===== config.mk =====
export PLATFORM = ihp-sg13g2
export DESIGN_NAME = safe_lock_core
export DESIGN_NICKNAME = d
export VERILOG_FILES = /design/src/rtl/safe_pkg.sv /design/src/rtl/safe_lockout_timer.sv /design/src/rtl/safe_lock_core.sv
export SDC_FILE = /design/constraint.sdc
export NUM_CORES = 1
export LEC_CHECK = 0
export ABC_AREA = 1
export BUFFER_PORTS_ARGS = -buffer_cell sg13g2_buf_2
export CORE_MARGIN = 25
export CORE_UTILIZATION = 54
export CTS_CLUSTER_DIAMETER = 50
export DETAILED_ROUTE_END_ITERATION = 6
export PLACE_DENSITY = 0.77
export RECOVER_POWER = 100
export SLEW_MARGIN = 30
export SYNTH_ARGS = -nofsm -noshare
export SYNTH_HDL_FRONTEND = slang
export SYNTH_SLANG_ARGS = --single-unit

===== constraint.sdc =====
create_clock -name clk -period 2.8 [get_ports clk]
set_input_delay 0.84 -clock clk [delete_from_list [all_inputs] [get_ports clk]]
set_output_delay 0.84 -clock clk [all_outputs]
set_load 0.05 [all_outputs]

===== src/rtl/safe_pkg.sv =====
// Shared types and helpers for the combination-lock controller.
package safe_pkg;

    localparam int STATE_W   = 2;
    localparam int POP_MAX_W = 64;

    typedef enum logic [STATE_W-1:0] {
        ST_OPEN    = 2'd0,
        ST_LOCKED  = 2'd1,
        ST_CHECK   = 2'd2,
        ST_LOCKOUT = 2'd3
    } safe_state_t;

    // Counts set bits among the low 'width' bits of v; callers zero-extend narrower codes.
    function automatic logic [7:0] popcount(input logic [POP_MAX_W-1:0] v, input int width);
        logic [7:0] sum;
        sum = '0;
        for (int i = 0; i < POP_MAX_W; i++) begin
            if (i < width) begin
                sum = sum + 8'(v[i]);
            end
        end
        return sum;
    endfunction

endpackage


===== src/rtl/safe_lockout_timer.sv =====
// Loadable down-counter that times the lockout; holds at zero once expired.
module safe_lockout_timer #(
    parameter int CW = 28
) (
    input  logic          clk,
    input  logic          reset,
    input  logic          load,
    input  logic          enable,
    input  logic [CW-1:0] load_val,
    output logic          zero
);

    logic [CW-1:0] count;

    always_ff @(posedge clk) begin
        if (reset) begin
            count <= '0;
        end else if (load) begin
            count <= load_val;
        end else if (enable && (count != '0)) begin
            count <= count - CW'(1);
        end
    end

    assign zero = (count == '0);

endmodule


===== src/rtl/safe_lock_core.sv =====
// Combination-lock controller: stores a password, checks attempts, limits retries
// and enforces a timed lockout with an alarm flag.
module safe_lock_core
    import safe_pkg::*;
#(
    parameter int W              = 10,
    parameter int MAX_TRIES      = 3,
    parameter int LOCKOUT_CYCLES = 250_000_000,
    parameter int HINT_EN        = 1,
    localparam int HW            = $clog2(W + 1),
    localparam int TW            = $clog2(MAX_TRIES + 1)
) (
    input  logic               clk,
    input  logic               reset,
    input  logic               enter,
    input  logic [W-1:0]       code_in,
    output logic               locked,
    output logic               alarm,
    output logic [STATE_W-1:0] state,
    output logic [HW-1:0]      hint,
    output logic [TW-1:0]      tries_left,
    output logic               unlock_pulse,
    output logic               fail_pulse
);

    localparam int CW = (LOCKOUT_CYCLES > 1) ? $clog2(LOCKOUT_CYCLES) : 1;

    safe_state_t state_q;
    logic [W-1:0] password;
    logic [W-1:0] attempt;
    logic         enter_q;
    logic         press;
    logic         match;
    logic         last_try;
    logic         timer_load;
    logic         timer_en;
    logic         timer_zero;

    // enter_q resets high so a button held through reset release is not seen as a press.
    always_ff @(posedge clk) begin
        if (reset) begin
            enter_q <= 1'b1;
        end else begin
            enter_q <= enter;
        end
    end

    assign press    = enter & ~enter_q;
    assign match    = (attempt == password);
    assign last_try = (tries_left == TW'(1));

    assign timer_load = (state_q == ST_CHECK) && !match && last_try;
    assign timer_en   = (state_q == ST_LOCKOUT);

    safe_lockout_timer #(
        .CW(CW)
    ) u_timer (
        .clk     (clk),
        .reset   (reset),
        .load    (timer_load),
        .enable  (timer_en),
        .load_val(CW'(LOCKOUT_CYCLES - 1)),
        .zero    (timer_zero)
    );

    always_ff @(posedge clk) begin
        if (reset) begin
            state_q      <= ST_OPEN;
            password     <= '0;
            attempt      <= '0;
            tries_left   <= TW'(MAX_TRIES);
            unlock_pulse <= 1'b0;
            fail_pulse   <= 1'b0;
        end else begin
            unlock_pulse <= 1'b0;
            fail_pulse   <= 1'b0;
            case (state_q)
                ST_OPEN: begin
                    if (press) begin
                        password   <= code_in;
                        tries_left <= TW'(MAX_TRIES);
                        state_q    <= ST_LOCKED;
                    end
                end
                ST_LOCKED: begin
                    if (press) begin
                        attempt <= code_in;
                        state_q <= ST_CHECK;
                    end
                end
                ST_CHECK: begin
                    if (match) begin
                        unlock_pulse <= 1'b1;
                        tries_left   <= TW'(MAX_TRIES);
                        state_q      <= ST_OPEN;
                    end else begin
                        fail_pulse <= 1'b1;
                        tries_left <= tries_left - TW'(1);
                        state_q    <= last_try ? ST_LOCKOUT : ST_LOCKED;
                    end
                end
                ST_LOCKOUT: begin
                    // Presses here are dropped; the timer alone ends the lockout.
                    if (timer_zero) begin
                        tries_left <= TW'(MAX_TRIES);
                        state_q    <= ST_LOCKED;
                    end
                end
                default: state_q <= ST_OPEN;
            endcase
        end
    end

    assign state  = state_q;
    assign locked = (state_q != ST_OPEN);
    assign alarm  = (state_q == ST_LOCKOUT);

    generate
        if (HINT_EN != 0) begin : g_hint
            assign hint = (state_q == ST_LOCKED)
                        ? HW'(popcount(POP_MAX_W'(code_in ^ password), W))
                        : '0;
        end else begin : g_no_hint
            assign hint = '0;
        end
    endgenerate

endmodule


# Yosys cells after proc, flatten, opt, wreduce, memory -nomap -nowiden
# Cells that the tools add are included.
[totals]
reg_bits = 55
in_bits = 13
out_inout_bits = 12
word_cells = 63
[classes]
add_sub_neg = 11
eq_ne = 8
mux = 15
n_bitwise = 4
n_reduce_logical = 16
[op_table]
columns = ["op", "count"]
rows = [
  ["two-way mux 28 bit", 2],
  ["logical NOT 28 bit", 1],
  ["nonzero test 28 bit", 1],
  ["subtractor 28 x 1 -> 28 bit, second input constant", 1],
  ["adder 4 x 1 -> 4 bit", 6],
  ["two-way mux 2 bit", 8],
  ["== test 10 bit", 1],
  ["XOR 10 bit", 1],
  ["case mux 2 bit (4 select lines)", 1],
  ["inequality test 2 bit, second input constant", 3],
  ["case mux 2 bit (3 select lines)", 1],
  ["AND reduction 3 bit", 2],
  ["adder 3 x 1 -> 4 bit", 1],
  ["== test 2 x 1 -> 1 bit, second input constant", 2],
  ["== test 2 bit, second input constant", 2],
  ["two-way mux 4 bit", 1],
  ["AND reduction 2 bit", 2],
  ["nonzero test 2 bit", 2],
  ["OR reduction 2 bit", 2],
  ["adder 2 x 1 -> 3 bit", 1],
  ["logical AND 1 bit", 3],
  ["nonzero test 3 bit", 1],
  ["adder 1 x 1 -> 2 bit", 1],
  ["logical NOT 2 bit", 1],
  ["5 further kinds", 7],
]

# Depth between registers and ports, before layout
# Gate-level depths: netlist (run 1).
[depth]
word_depth = 11
mapped_depth = 15
ltp_nobuf = 15

# By module
# A second synthesis (run 1) with hierarchy kept.
[hier_totals]
hier_cells = 501
hier_area_um2 = 6626.0
[modules_own_cells]
columns = ["module", "n_inst", "cells_each", "area_each_um2", "seq_area_each_um2"]
rows = [
  ["safe_lockout_timer", 1, 278, 3578.0, 1371.7],
  ["safe_lock_core", 1, 223, 3048.0, 1322.7],
]

# Worst setup path before layout (run 1)
# No wires, ideal clock.
[synth_timing]
path_kind = "input -> output"
start = "input port code_in[1]"
end = "output port hint[1]"
t_arrival_ns = 2.298
required_ns = 1.960
slack_ns = -0.338
path_stages = 13
n_path_buf = 0
cell_sequence = "xor2_1 -> nand2_1 -> nand2_1 -> nand2_1 -> nand3_1 -> inv_1 -> a21oi_1 -> xnor2_1 -> xnor2_1 -> inv_1 -> nor2_1 -> nor3_1 -> nor3_1"
[synth_between]
elab_chain_cells = 11
[synth_lines]
columns = ["item", "line", "text"]
rows = [
  ["from (decl)", "safe_lock_core.sv:16", "input logic [W-1:0] code_in,"],
  ["XOR 10 bit", "safe_lock_core.sv:121", "? HW'(popcount(POP_MAX_W'(code_in ^ password), W))"],
  ["adder 1 x 1 -> 2 bit", "safe_pkg.sv:20", "sum = sum + 8'(v[i]);"],
  ["adder 2 x 1 -> 3 bit", "safe_pkg.sv:20", ""],
  ["adder 3 x 1 -> 4 bit", "safe_pkg.sv:20", ""],
  ["adder 4 x 1 -> 4 bit (6 in series)", "safe_pkg.sv:20", ""],
  ["two-way mux 4 bit", "safe_lock_core.sv:121", ""],
  ["to (decl)", "safe_lock_core.sv:20", "output logic [HW-1:0] hint,"],
]
# No other way between the ends.

# Final worst setup path (run 1)
[layout_timing]
start = "input port code_in[7]"
end = "output port hint[2]"
[layout_between]
elab_chain_cells = 5
[layout_lines]
columns = ["item", "line"]
rows = [
  ["XOR 10 bit", "safe_lock_core.sv:121"],
  ["adder 4 x 1 -> 4 bit (3 in series)", "safe_pkg.sv:20"],
  ["two-way mux 4 bit", "safe_lock_core.sv:121"],
]
# No other way between the ends.

==> impl_metrics.tcl, run 1 <==
set metrics [dict create \
    dp_hpwl_mm 8.07 \
    regArea_sq_mm 0.00269 \
    placed_cell_area_sq_mm 0.00675 \
    cts_buffers 9 \
    clkPwrFrac_pct 15.8 \
    p_sw_share_pct 22.9 \
    end_kind "output port" \
    drive_gt1_share_pct 9.22 \
    power-per-cell-area_mw_per_mm2 247 \
    final_common_cell "buf_1" \
    numClockSinks 55 \
    numPortBuffers 24 \
    wl_metal3_mm 4.69 \
    clk_latency_ns 0.24 \
    final-max-slew-violation-count 0 \
    ant_nets 0 \
    pre_cts_ws_ns -0.372 \
    multi_input_area_sq_mm 0.00271 \
    grt_max_degree 9 \
    metal2Wirelength_mm 5.74 \
    final_util_pct 68.3 \
    grt_usage_pct 6.46 \
    layout_setup_ws_ns -0.347 \
    max_slew_margin_pct 87.0 \
    synth_largest_area_cell "dfrbpq_1" \
    wl_per_cell_microns 19.1 \
    cts_hold_buf 0 \
    setup_viol 4 \
    violations "setup timing" \
    leakagePower_nw 242 \
    crit_path_max_incr_delay_ns 0.16 \
    cp.arrival_ns 2.31 \
    worstPathMaxFanout 3 \
    ios 25 \
    gp_congestion 0.493 \
    drtIter0Drc 144 \
    area_growth_pct 23.3 \
    p_total_mw 1.78 \
    sequentialPowerShare_pct 61.3 \
    reg2reg_slack_ns 0.06 \
    p_sw_mw 0.409 \
    coreArea_sq_mm 0.0106 \
    drv_cap 0 \
    cts_max_path_buffers 2 \
    cts_tree "built" \
    core.rowCount 27 \
    crit_type "in2out" \
    combPwrFrac_pct 22.8 \
    setup_tns_ns -1.23 \
    hold_path.class "reg2reg" \
    ys_ff_latch 55 \
    die_w_microns 154 \
    final_area_sq_mm 0.00722 \
    fillers 553 \
    ys_types 29 \
    ys_warn_count 1 \
    start_util_pct 55.4 \
    vias 3095 \
    drc_errors 0 \
    max_freq_mhz 318 \
    fin_worst_hold_slack_ns 0.309 \
    mostFrequentLayoutCells "buf_1 (79), inv_1 (64), a21oi_1 (63), dfrbpq_1 (55), tiehi (55)" \
    well_tap_count 0 \
    wl_mm 10.8 \
    cpMaxStageDelayCell "xnor2_1" \
    dpl.cell_count 535 \
    tightest_slew_ns 0.326 \
    syn_area_sq_mm 0.00586 \
    dr_wl_metal4_microns 322 \
    finClkSkew_ns 0.00986 \
    hold_viol_final 0 \
    nets 578 \
    final_cells 564 \
    antenna_found_initial 0 \
    crit_chain "buf_16 -> xnor2_1 -> xnor2_1 -> xnor2_1 -> buf_1 -> a21oi_2 -> xnor2_1 -> xnor2_1 -> inv_1 -> nor2_2 -> inv_2 -> o21ai_1 -> nand2b_1 -> nor2b_2 -> buf_8" \
    clk_pin_slew_ns 0.06 \
    antenna_cells 0 \
    rsz0062_at_grt "yes" \
    fin_crit_ns 3.15 \
    ys_seq_area_share_pct 46.0 \
    drv_fanout 0 \
    grt_pass1_wl_mm 17.9 \
    die_area_sq_mm 0.0238 \
    ir_worst_vdd_mv 2.49 \
    crit_required_ns 1.96 \
    status "complete, but fails checks" \
    syn_inst 419 \
    htree_num_levels 3 \
    grt-ovfl-total 0 \
    syn_avg_cell_area_sq_um 14.0 \
    grt_pass1_vias 3054 \
    finalCritPeriodShare_pct 112 \
    die_h_microns 154 \
    critPathMostFrequentCell "xnor2_1" \
    cts_root_buf "buf_4" \
    synth.area.top_cells "dfrbpq_1 (46%), a21oi_1 (10%), o21ai_1 (6.2%)" \
    vias_per_cell 5.49 \
    firstDrtPassIters 4 \
    intPower_mw 1.37 \
    crit_path_start_kind "input pin" \
    yosys.area.top_type_share_pct 46.0 \
]
area by class of cell:
| type | instances | share of cell area [%] |
|---|---|---|
| clock buffer | 9 | 1.81 |
| sequential | 55 | 37.3 |
| multi-input combinational | 283 | 37.6 |
| timing repair buffer | 96 | 12.8 |
| clock inverter | 1 | 0.0753 |
| inverter | 65 | 4.95 |
| tie | 55 | 5.52 |
cell families after synthesis:
group	after synthesis	synth area share [%]
flops	55	46.0
buf+inv	80	8.64
compound gates	114	18.0
other cells	1	0.124
xor+xnor	25	6.19
simple gates	144	21.1
critical path, delay by kind of cell:
| kind | cells | cell delay (ns) |
|---|---|---|
| AND/OR/NAND/NOR | 3 | 0.31 |
| AO/OA/AOI/OAI | 2 | 0.10 |
| XOR/XNOR | 5 | 0.67 |
| buffers and inverters | 5 | 0.38 |
synth_stat cells, drive strengths merged:
master and n:
nor2 30, a221oi 1, nor4 1, nor2b 10, nand2 42, o21ai 40
nor3 10, inv 65, nand2b 5, nand3 35, a21o 1, xor2 7
a21oi 67, nand3b 2, a22oi 5, tiehi 1, nand4 5, and2 4
buf 15, xnor2 18, dfrbpq 55
registers in the layout, summed over array words and instances (netlist names):
| signal | count |
|---|---|
| attempt | 10 |
| u_timer.count | 28 |
| password | 10 |
| unlock_pulse | 1 |
| state | 2 |
| tries_left | 2 |
| fail_pulse | 1 |
| enter_q | 1 |
power by group through the flow:
stage,clock network (mW),logic (mW),registers (mW)
6_report,0.282,0.407,1.09
4_1_cts,0.295,0.391,1.09
5_1_grt,0.323,0.454,1.09
3_5_place_dp,0,0.338,1.11
2_1_floorplan,0,0.230,1.11
3_3_place_gp,0,0.324,1.11
final timing paths:
kind                                        from                to  cells past startpoint
worst min register to register        attempt[7]        attempt[7]                      2
worst min-delay path                  attempt[7]        attempt[7]                      2
worst max register to register  u_timer.count[0]  u_timer.count[1]                     16
worst max-delay path                  code_in[7]           hint[2]                     15
timing repair:
action,CTS,global route
pin swaps,20,7
resized for setup,29,1
setup buffers,13,6
setup endpoints to repair,4,4
per-layer routing:
layer	GRT usage, %	vias to the layer above	part of all wire [%]
Metal4	0	0	3.0
Metal1	-	1651	-
Metal5	0	-	0
Metal3	9.95	69	44
Metal2	16.6	1375	53
(Power assumes the default switching activity.)
==> run 2, diff against run 1 <==
--- a/config.mk
+++ b/config.mk
@@ -7,11 +7,14 @@
 export LEC_CHECK = 0
 export ABC_AREA = 1
 export BUFFER_PORTS_ARGS = -buffer_cell sg13g2_buf_2
+export CELL_PAD_IN_SITES_DETAIL_PLACEMENT = 1
+export CELL_PAD_IN_SITES_GLOBAL_PLACEMENT = 1
 export CORE_MARGIN = 25
-export CORE_UTILIZATION = 54
+export CORE_UTILIZATION = 43
 export CTS_CLUSTER_DIAMETER = 50
+export CTS_CLUSTER_SIZE = 8
 export DETAILED_ROUTE_END_ITERATION = 6
-export PLACE_DENSITY = 0.77
+export PLACE_DENSITY_LB_ADDON = 0.1
 export RECOVER_POWER = 100
 export SLEW_MARGIN = 30
 export SYNTH_ARGS = -nofsm -noshare
==> impl_metrics.tcl, run 2 (synthesis gave the netlist of run 1 again) <==
set metrics [dict create \
    ios 25 \
    cts_root_buf "buf_4" \
    drtIter0Drc 158 \
    leakagePower_nw 350 \
    rsz0062_at_grt "yes" \
    drv_fanout 0 \
    cts_max_path_buffers 2 \
    drc_errors 0 \
    cpMaxStageDelayCell "nand3_1" \
    fin_worst_hold_slack_ns 0.298 \
    final_util_pct 53.9 \
    maxUsedRoutingLayer "Metal4" \
    p_sw_share_pct 22.9 \
    clkPwrFrac_pct 16.3 \
    clk_latency_ns 0.24 \
    numClockSinks 55 \
    violations "setup timing" \
    combPwrFrac_pct 21.9 \
    drive_gt1_share_pct 9.14 \
    crit_path_start_kind "input pin" \
    core.rowCount 30 \
    tightest_slew_ns 0.349 \
    mostFrequentLayoutCells "buf_1 (71), a21oi_1 (65), inv_1 (63), dfrbpq_1 (55), tiehi (55)" \
    worstPathMaxFanout 4 \
    setup_viol 4 \
    well_tap_count 0 \
    status "complete, but fails checks" \
    intPower_mw 1.37 \
    dr_wl_metal4_microns 119 \
    antenna_found_initial 0 \
    vias 2943 \
    area_growth_pct 21.1 \
    cts_buffers 9 \
    clk_pin_slew_ns 0.05 \
    die_area_sq_mm 0.0278 \
    crit_required_ns 1.96 \
    top_register "u_timer.count" \
    fin_crit_ns 3.13 \
    finalCritPeriodShare_pct 112 \
    finClkSkew_ns 0.00859 \
    die_h_microns 167 \
    power-per-cell-area_mw_per_mm2 250 \
    max_slew_margin_pct 86.1 \
    largest_reg_flops 28 \
    p_sw_mw 0.405 \
    ant_nets 0 \
    p_total_mw 1.77 \
    sequentialPowerShare_pct 61.7 \
    grt_max_degree 9 \
    nets 572 \
    wl_per_cell_microns 21.1 \
    dp_hpwl_mm 9.39 \
    layout_setup_ws_ns -0.333 \
    final-max-slew-violation-count 0 \
    start_util_pct 44.5 \
    numPortBuffers 24 \
    reg_top3 "u_timer.count x28, attempt x10, password x10" \
    grt-ovfl-total 0 \
    max_freq_mhz 319 \
    metal2Wirelength_mm 6.41 \
    critical_path.top_delay_family "simple AND/OR/NAND/NOR gates" \
    grt_pass1_wl_mm 20.2 \
    grt_usage_pct 6.07 \
    crit_chain "buf_16 -> xnor2_1 -> xnor2_1 -> buf_2 -> xnor2_1 -> buf_2 -> buf_1 -> nand3_1 -> nand3_1 -> nand3_1 -> nand3_1 -> o21ai_1 -> nand2b_1 -> nor2b_2 -> buf_8" \
    ir_worst_vdd_mv 2.80 \
    antenna_cells 0 \
    drv_cap 0 \
    coreArea_sq_mm 0.0132 \
    final_common_cell "buf_1" \
    wl_metal3_mm 5.23 \
    cts_tree "built" \
    critPathMostFrequentCell "nand3_1" \
    cp.buffers_inverters 5 \
    cp.arrival_ns 2.29 \
    die_w_microns 167 \
    hold_path.class "reg2reg" \
    htree_num_levels 3 \
    wl_mm 11.8 \
    gp_congestion 0.479 \
    crit_type "in2out" \
    grt_pass1_vias 3280 \
    vias_per_cell 5.27 \
    crit_path_max_incr_delay_ns 0.13 \
    end_kind "output port" \
    firstDrtPassIters 5 \
    hold_viol_final 0 \
]
run 2: stage by stage:
step                cell area (sq um)  std cells  setup TNS, ns  worst slack (ns)
finish                           7100        558          -1.18            -0.333
global route                     7100        558          -4.18            -0.489
CTS                              7110        555          -1.22            -0.343
detailed placement               6740        534          -1.62            -0.436
global placement                 6740        534          -1.31            -0.352
floorplan                        6300        473         -0.324            -0.118
run 2: worst min-delay path, stage by stage (launching register included):
cell	delay [ns]
dfrbpq_1	0.19
inv_1	0.03
a21oi_1	0.05
run 2: what timing repair did:
action	CTS	global route
gates resized for setup	18	3
setup endpoints to repair	4	4
gates cloned	0	0
pin swaps	16	6
setup buffers	11	3
hold buffers	0	0
run 2: layer usage:
layer,vias to the layer above,GRT usage [%]
Metal3,27,9.79
Metal4,0,0
Metal2,1271,15.0
Metal5,-,0
Metal1,1645,-
run 2: final cells by class:
| cell class | count | area [sq um] |
|---|---|---|
| inverters | 65 | 359 |
| clock inverters | 1 | 5.44 |
| tie cells | 55 | 399 |
| repair buffers | 90 | 811 |
| clock buffers | 9 | 131 |
| flip-flops and latches | 55 | 2690 |
| multi-input cells | 283 | 2700 |
| fillers | 986 | 6080 |
run 2: power groups by stage:
| stage | registers [mW] | logic [mW] | clock network [mW] |
|---|---|---|---|
| CTS | 1.09 | 0.382 | 0.304 |
| detailed placement | 1.11 | 0.348 | 0 |
| finish | 1.09 | 0.388 | 0.290 |
| global placement | 1.11 | 0.332 | 0 |
| global route | 1.09 | 0.439 | 0.329 |
| floorplan | 1.11 | 0.230 | 0 |
run 2: path summary, 6_finish.rpt:
check             endpoint  slack [ns]  depth (start not counted)        startpoint
max                hint[2]       -0.33                         15        code_in[5]
min             attempt[6]        0.30                          2        attempt[6]
max reg2reg  tries_left[1]        0.10                         15  u_timer.count[0]
min reg2reg     attempt[6]        0.30                          2        attempt[6]
==> run 3, diff against run 2 <==
--- a/config.mk
+++ b/config.mk
@@ -5,7 +5,6 @@
 export SDC_FILE = /design/constraint.sdc
 export NUM_CORES = 1
 export LEC_CHECK = 0
-export ABC_AREA = 1
 export BUFFER_PORTS_ARGS = -buffer_cell sg13g2_buf_2
 export CELL_PAD_IN_SITES_DETAIL_PLACEMENT = 1
 export CELL_PAD_IN_SITES_GLOBAL_PLACEMENT = 1
==> impl_metrics.tcl, run 3 <==
set metrics [dict create \
    cpMaxStageDelayCell "mux2_2" \
    area_growth_pct 18.8 \
    reg_top3 "u_timer.count x28, attempt x10, password x10" \
    cts_tree "built" \
    critPathMostFrequentCell "xnor2_1" \
    finalCritPeriodShare_pct 108 \
    die_w_microns 163 \
    status "complete, but fails checks" \
    final_common_cell "nand2_1" \
    final_area_sq_mm 0.00653 \
    top_register "u_timer.count" \
    critical_path.top_delay_family "compound AO/OA/AOI/OAI gates" \
    synth-main-ff-cell "dfrbpq_1" \
    ys_types 29 \
    drv_fanout 0 \
    hold_viol_final 0 \
    start_util_pct 44.7 \
    ys_seq_area_share_pct 49.0 \
    grt_max_degree 9 \
    worstPathMaxFanout 3 \
    ios 25 \
    synth.area.top_cells "dfrbpq_1 (49%), xnor2_1 (9.5%), a21oi_1 (7.8%)" \
    syn_avg_cell_area_sq_um 16.2 \
    dp_hpwl_mm 7.90 \
    antenna_cells 0 \
    setup_viol 4 \
    syn_inst 340 \
    crit_required_ns 1.96 \
    numPortBuffers 24 \
    core.rowCount 29 \
    yosys.cell_count.top_type "nand2_1" \
    grtUsagemetal4_pct 0 \
    clk_pin_slew_ns 0.05 \
    grt_pass1_vias 2742 \
    die_area_sq_mm 0.0266 \
    max_freq_mhz 330 \
    fin_crit_ns 3.03 \
    power-per-cell-area_mw_per_mm2 243 \
    hold_path.class "reg2reg" \
    wl_mm 10.0 \
    largest_reg_flops 28 \
    rsz0062_at_grt "yes" \
    yosys-top-cells-count "nand2_1 (58), dfrbpq_1 (55), a21oi_1 (47)" \
    use_metal3_pct 8.96 \
    grt_use_metal2_pct 12.9 \
    grt-ovfl-total 0 \
    numClockSinks 55 \
    die_h_microns 163 \
    cp.buffers_inverters 3 \
    crit_path_start_kind "input pin" \
    ir_worst_vdd_mv 2.66 \
    vias_per_cell 5.47 \
    ys_ff_latch 55 \
    crit_type "in2out" \
    coreArea_sq_mm 0.0123 \
    crit_chain "buf_16 -> xnor2_1 -> buf_2 -> xnor2_1 -> a21oi_2 -> o21ai_1 -> a21oi_1 -> a21o_1 -> a22oi_1 -> mux2_2 -> buf_8" \
    finClkSkew_ns 0.0142 \
    layout_setup_ws_ns -0.232 \
    cts_hold_buf 0 \
    drtIter0Drc 104 \
    nets 469 \
    yosys.area.top_type_share_pct 49.0 \
    p_total_mw 1.59 \
    antenna_found_initial 0 \
    placed_cell_area_sq_mm 0.00631 \
    grt_busiest_layer "Metal2" \
    leakagePower_nw 346 \
    wl_per_cell_microns 22.0 \
    end_kind "output port" \
    grt_pass1_wl_mm 16.6 \
    cp.arrival_ns 2.19 \
    gp_congestion 0.496 \
    final-max-slew-violation-count 0 \
    synth_largest_area_cell "dfrbpq_1" \
    clk_latency_ns 0.24 \
    cts_max_path_buffers 2 \
    cts_root_buf "buf_4" \
    cts_buffers 9 \
    well_tap_count 0 \
    drc_errors 0 \
    drv_cap 0 \
    mostFrequentLayoutCells "nand2_1 (57), dfrbpq_1 (55), tiehi (55), a21oi_1 (45), buf_1 (44)" \
    violations "setup timing" \
    vias 2487 \
    firstDrtPassIters 4 \
    syn_area_sq_mm 0.00550 \
    ant_nets 0 \
    max_slew_margin_pct 82.3 \
    htree_num_levels 3 \
    drive_gt1_share_pct 8.13 \
    ys_warn_count 1 \
    grt_usage_pct 5.37 \
    tightest_slew_ns 0.444 \
    crit_path_max_incr_delay_ns 0.22 \
]
run 3: layer usage:
layer | wire [microns] | vias up
Metal1 | - | 1361
Metal4 | 45 | 0
Metal2 | 5450 | 1110
Metal3 | 4510 | 16
Metal5 | 0 | -
run 3: power by group:
part / internal, mW / switching (mW) / total [mW]
sequential: 1.07 / 0.00737 / 1.07
clock: 0.120 / 0.172 / 0.293
combinational: 0.0961 / 0.127 / 0.223
run 3: final timing paths:
path | start | endpoint | slack, ns | cells past startpoint
hold reg to reg | attempt[4] | attempt[4] | 0.31 | 2
hold / removal | attempt[4] | attempt[4] | 0.31 | 2
setup / recovery | code_in[9] | hint[2] | -0.23 | 11
setup reg to reg | password[6] | u_timer.count[19] | 1.09 | 9
run 3: repair_timing:
action / 4_1_cts / 5_1_grt
endpoints found under the setup margin: 4 / 4
resized for setup: 14 / 1
setup buffers: 0 / 0
cloned: 0 / 0
pin swaps: 9 / 5
run 3: cell families (layout without fill, tap and decap cells):
kind of cell / count (synthesis) / count (layout) / synth area share, %
simple gates: 146 / 146 / 22.9
compound gates: 69 / 69 / 12.0
flops: 55 / 55 / 49.0
xor+xnor: 52 / 52 / 13.7
buf+inv: 16 / 77 / 1.91
other cells: 1 / 55 / 0.132
mux: 1 / 1 / 0.330
run 3: worst register-to-register path: stages, from the launching register on:
cell and delay [ns]:
dfrbpq_1 0.25, xnor2_1 0.13, nand4_1 0.16, nor4_1 0.28
nand2b_1 0.16, nor2_1 0.06, nand2b_1 0.14, nand2_1 0.15
buf_1 0.16, a21oi_1 0.09
run 3: area by class of cell:
cell class,instances,area (sq um)
inverter,7,38.1
sequential,55,2690
tie,55,399
timing repair buffer,60,559
multi-input combinational,268,2710
clock buffer,9,131
fill,859,5780
clock inverter,1,5.44
run 3: stage by stage:
step / std cells / hold slack, ns / setup TNS [ns] / setup slack, ns / util (%)
floorplan: 394 / 0.285 / -0.0625 / -0.0625 / -
global placement: 445 / 0.296 / -0.739 / -0.257 / 51.3
detailed placement: 445 / 0.302 / -0.857 / -0.298 / 51.3
CTS: 455 / 0.316 / -0.684 / -0.241 / 53.3
global route: 455 / 0.332 / -1.22 / -0.369 / 53.1
finish: 455 / 0.311 / -0.660 / -0.232 / 53.1
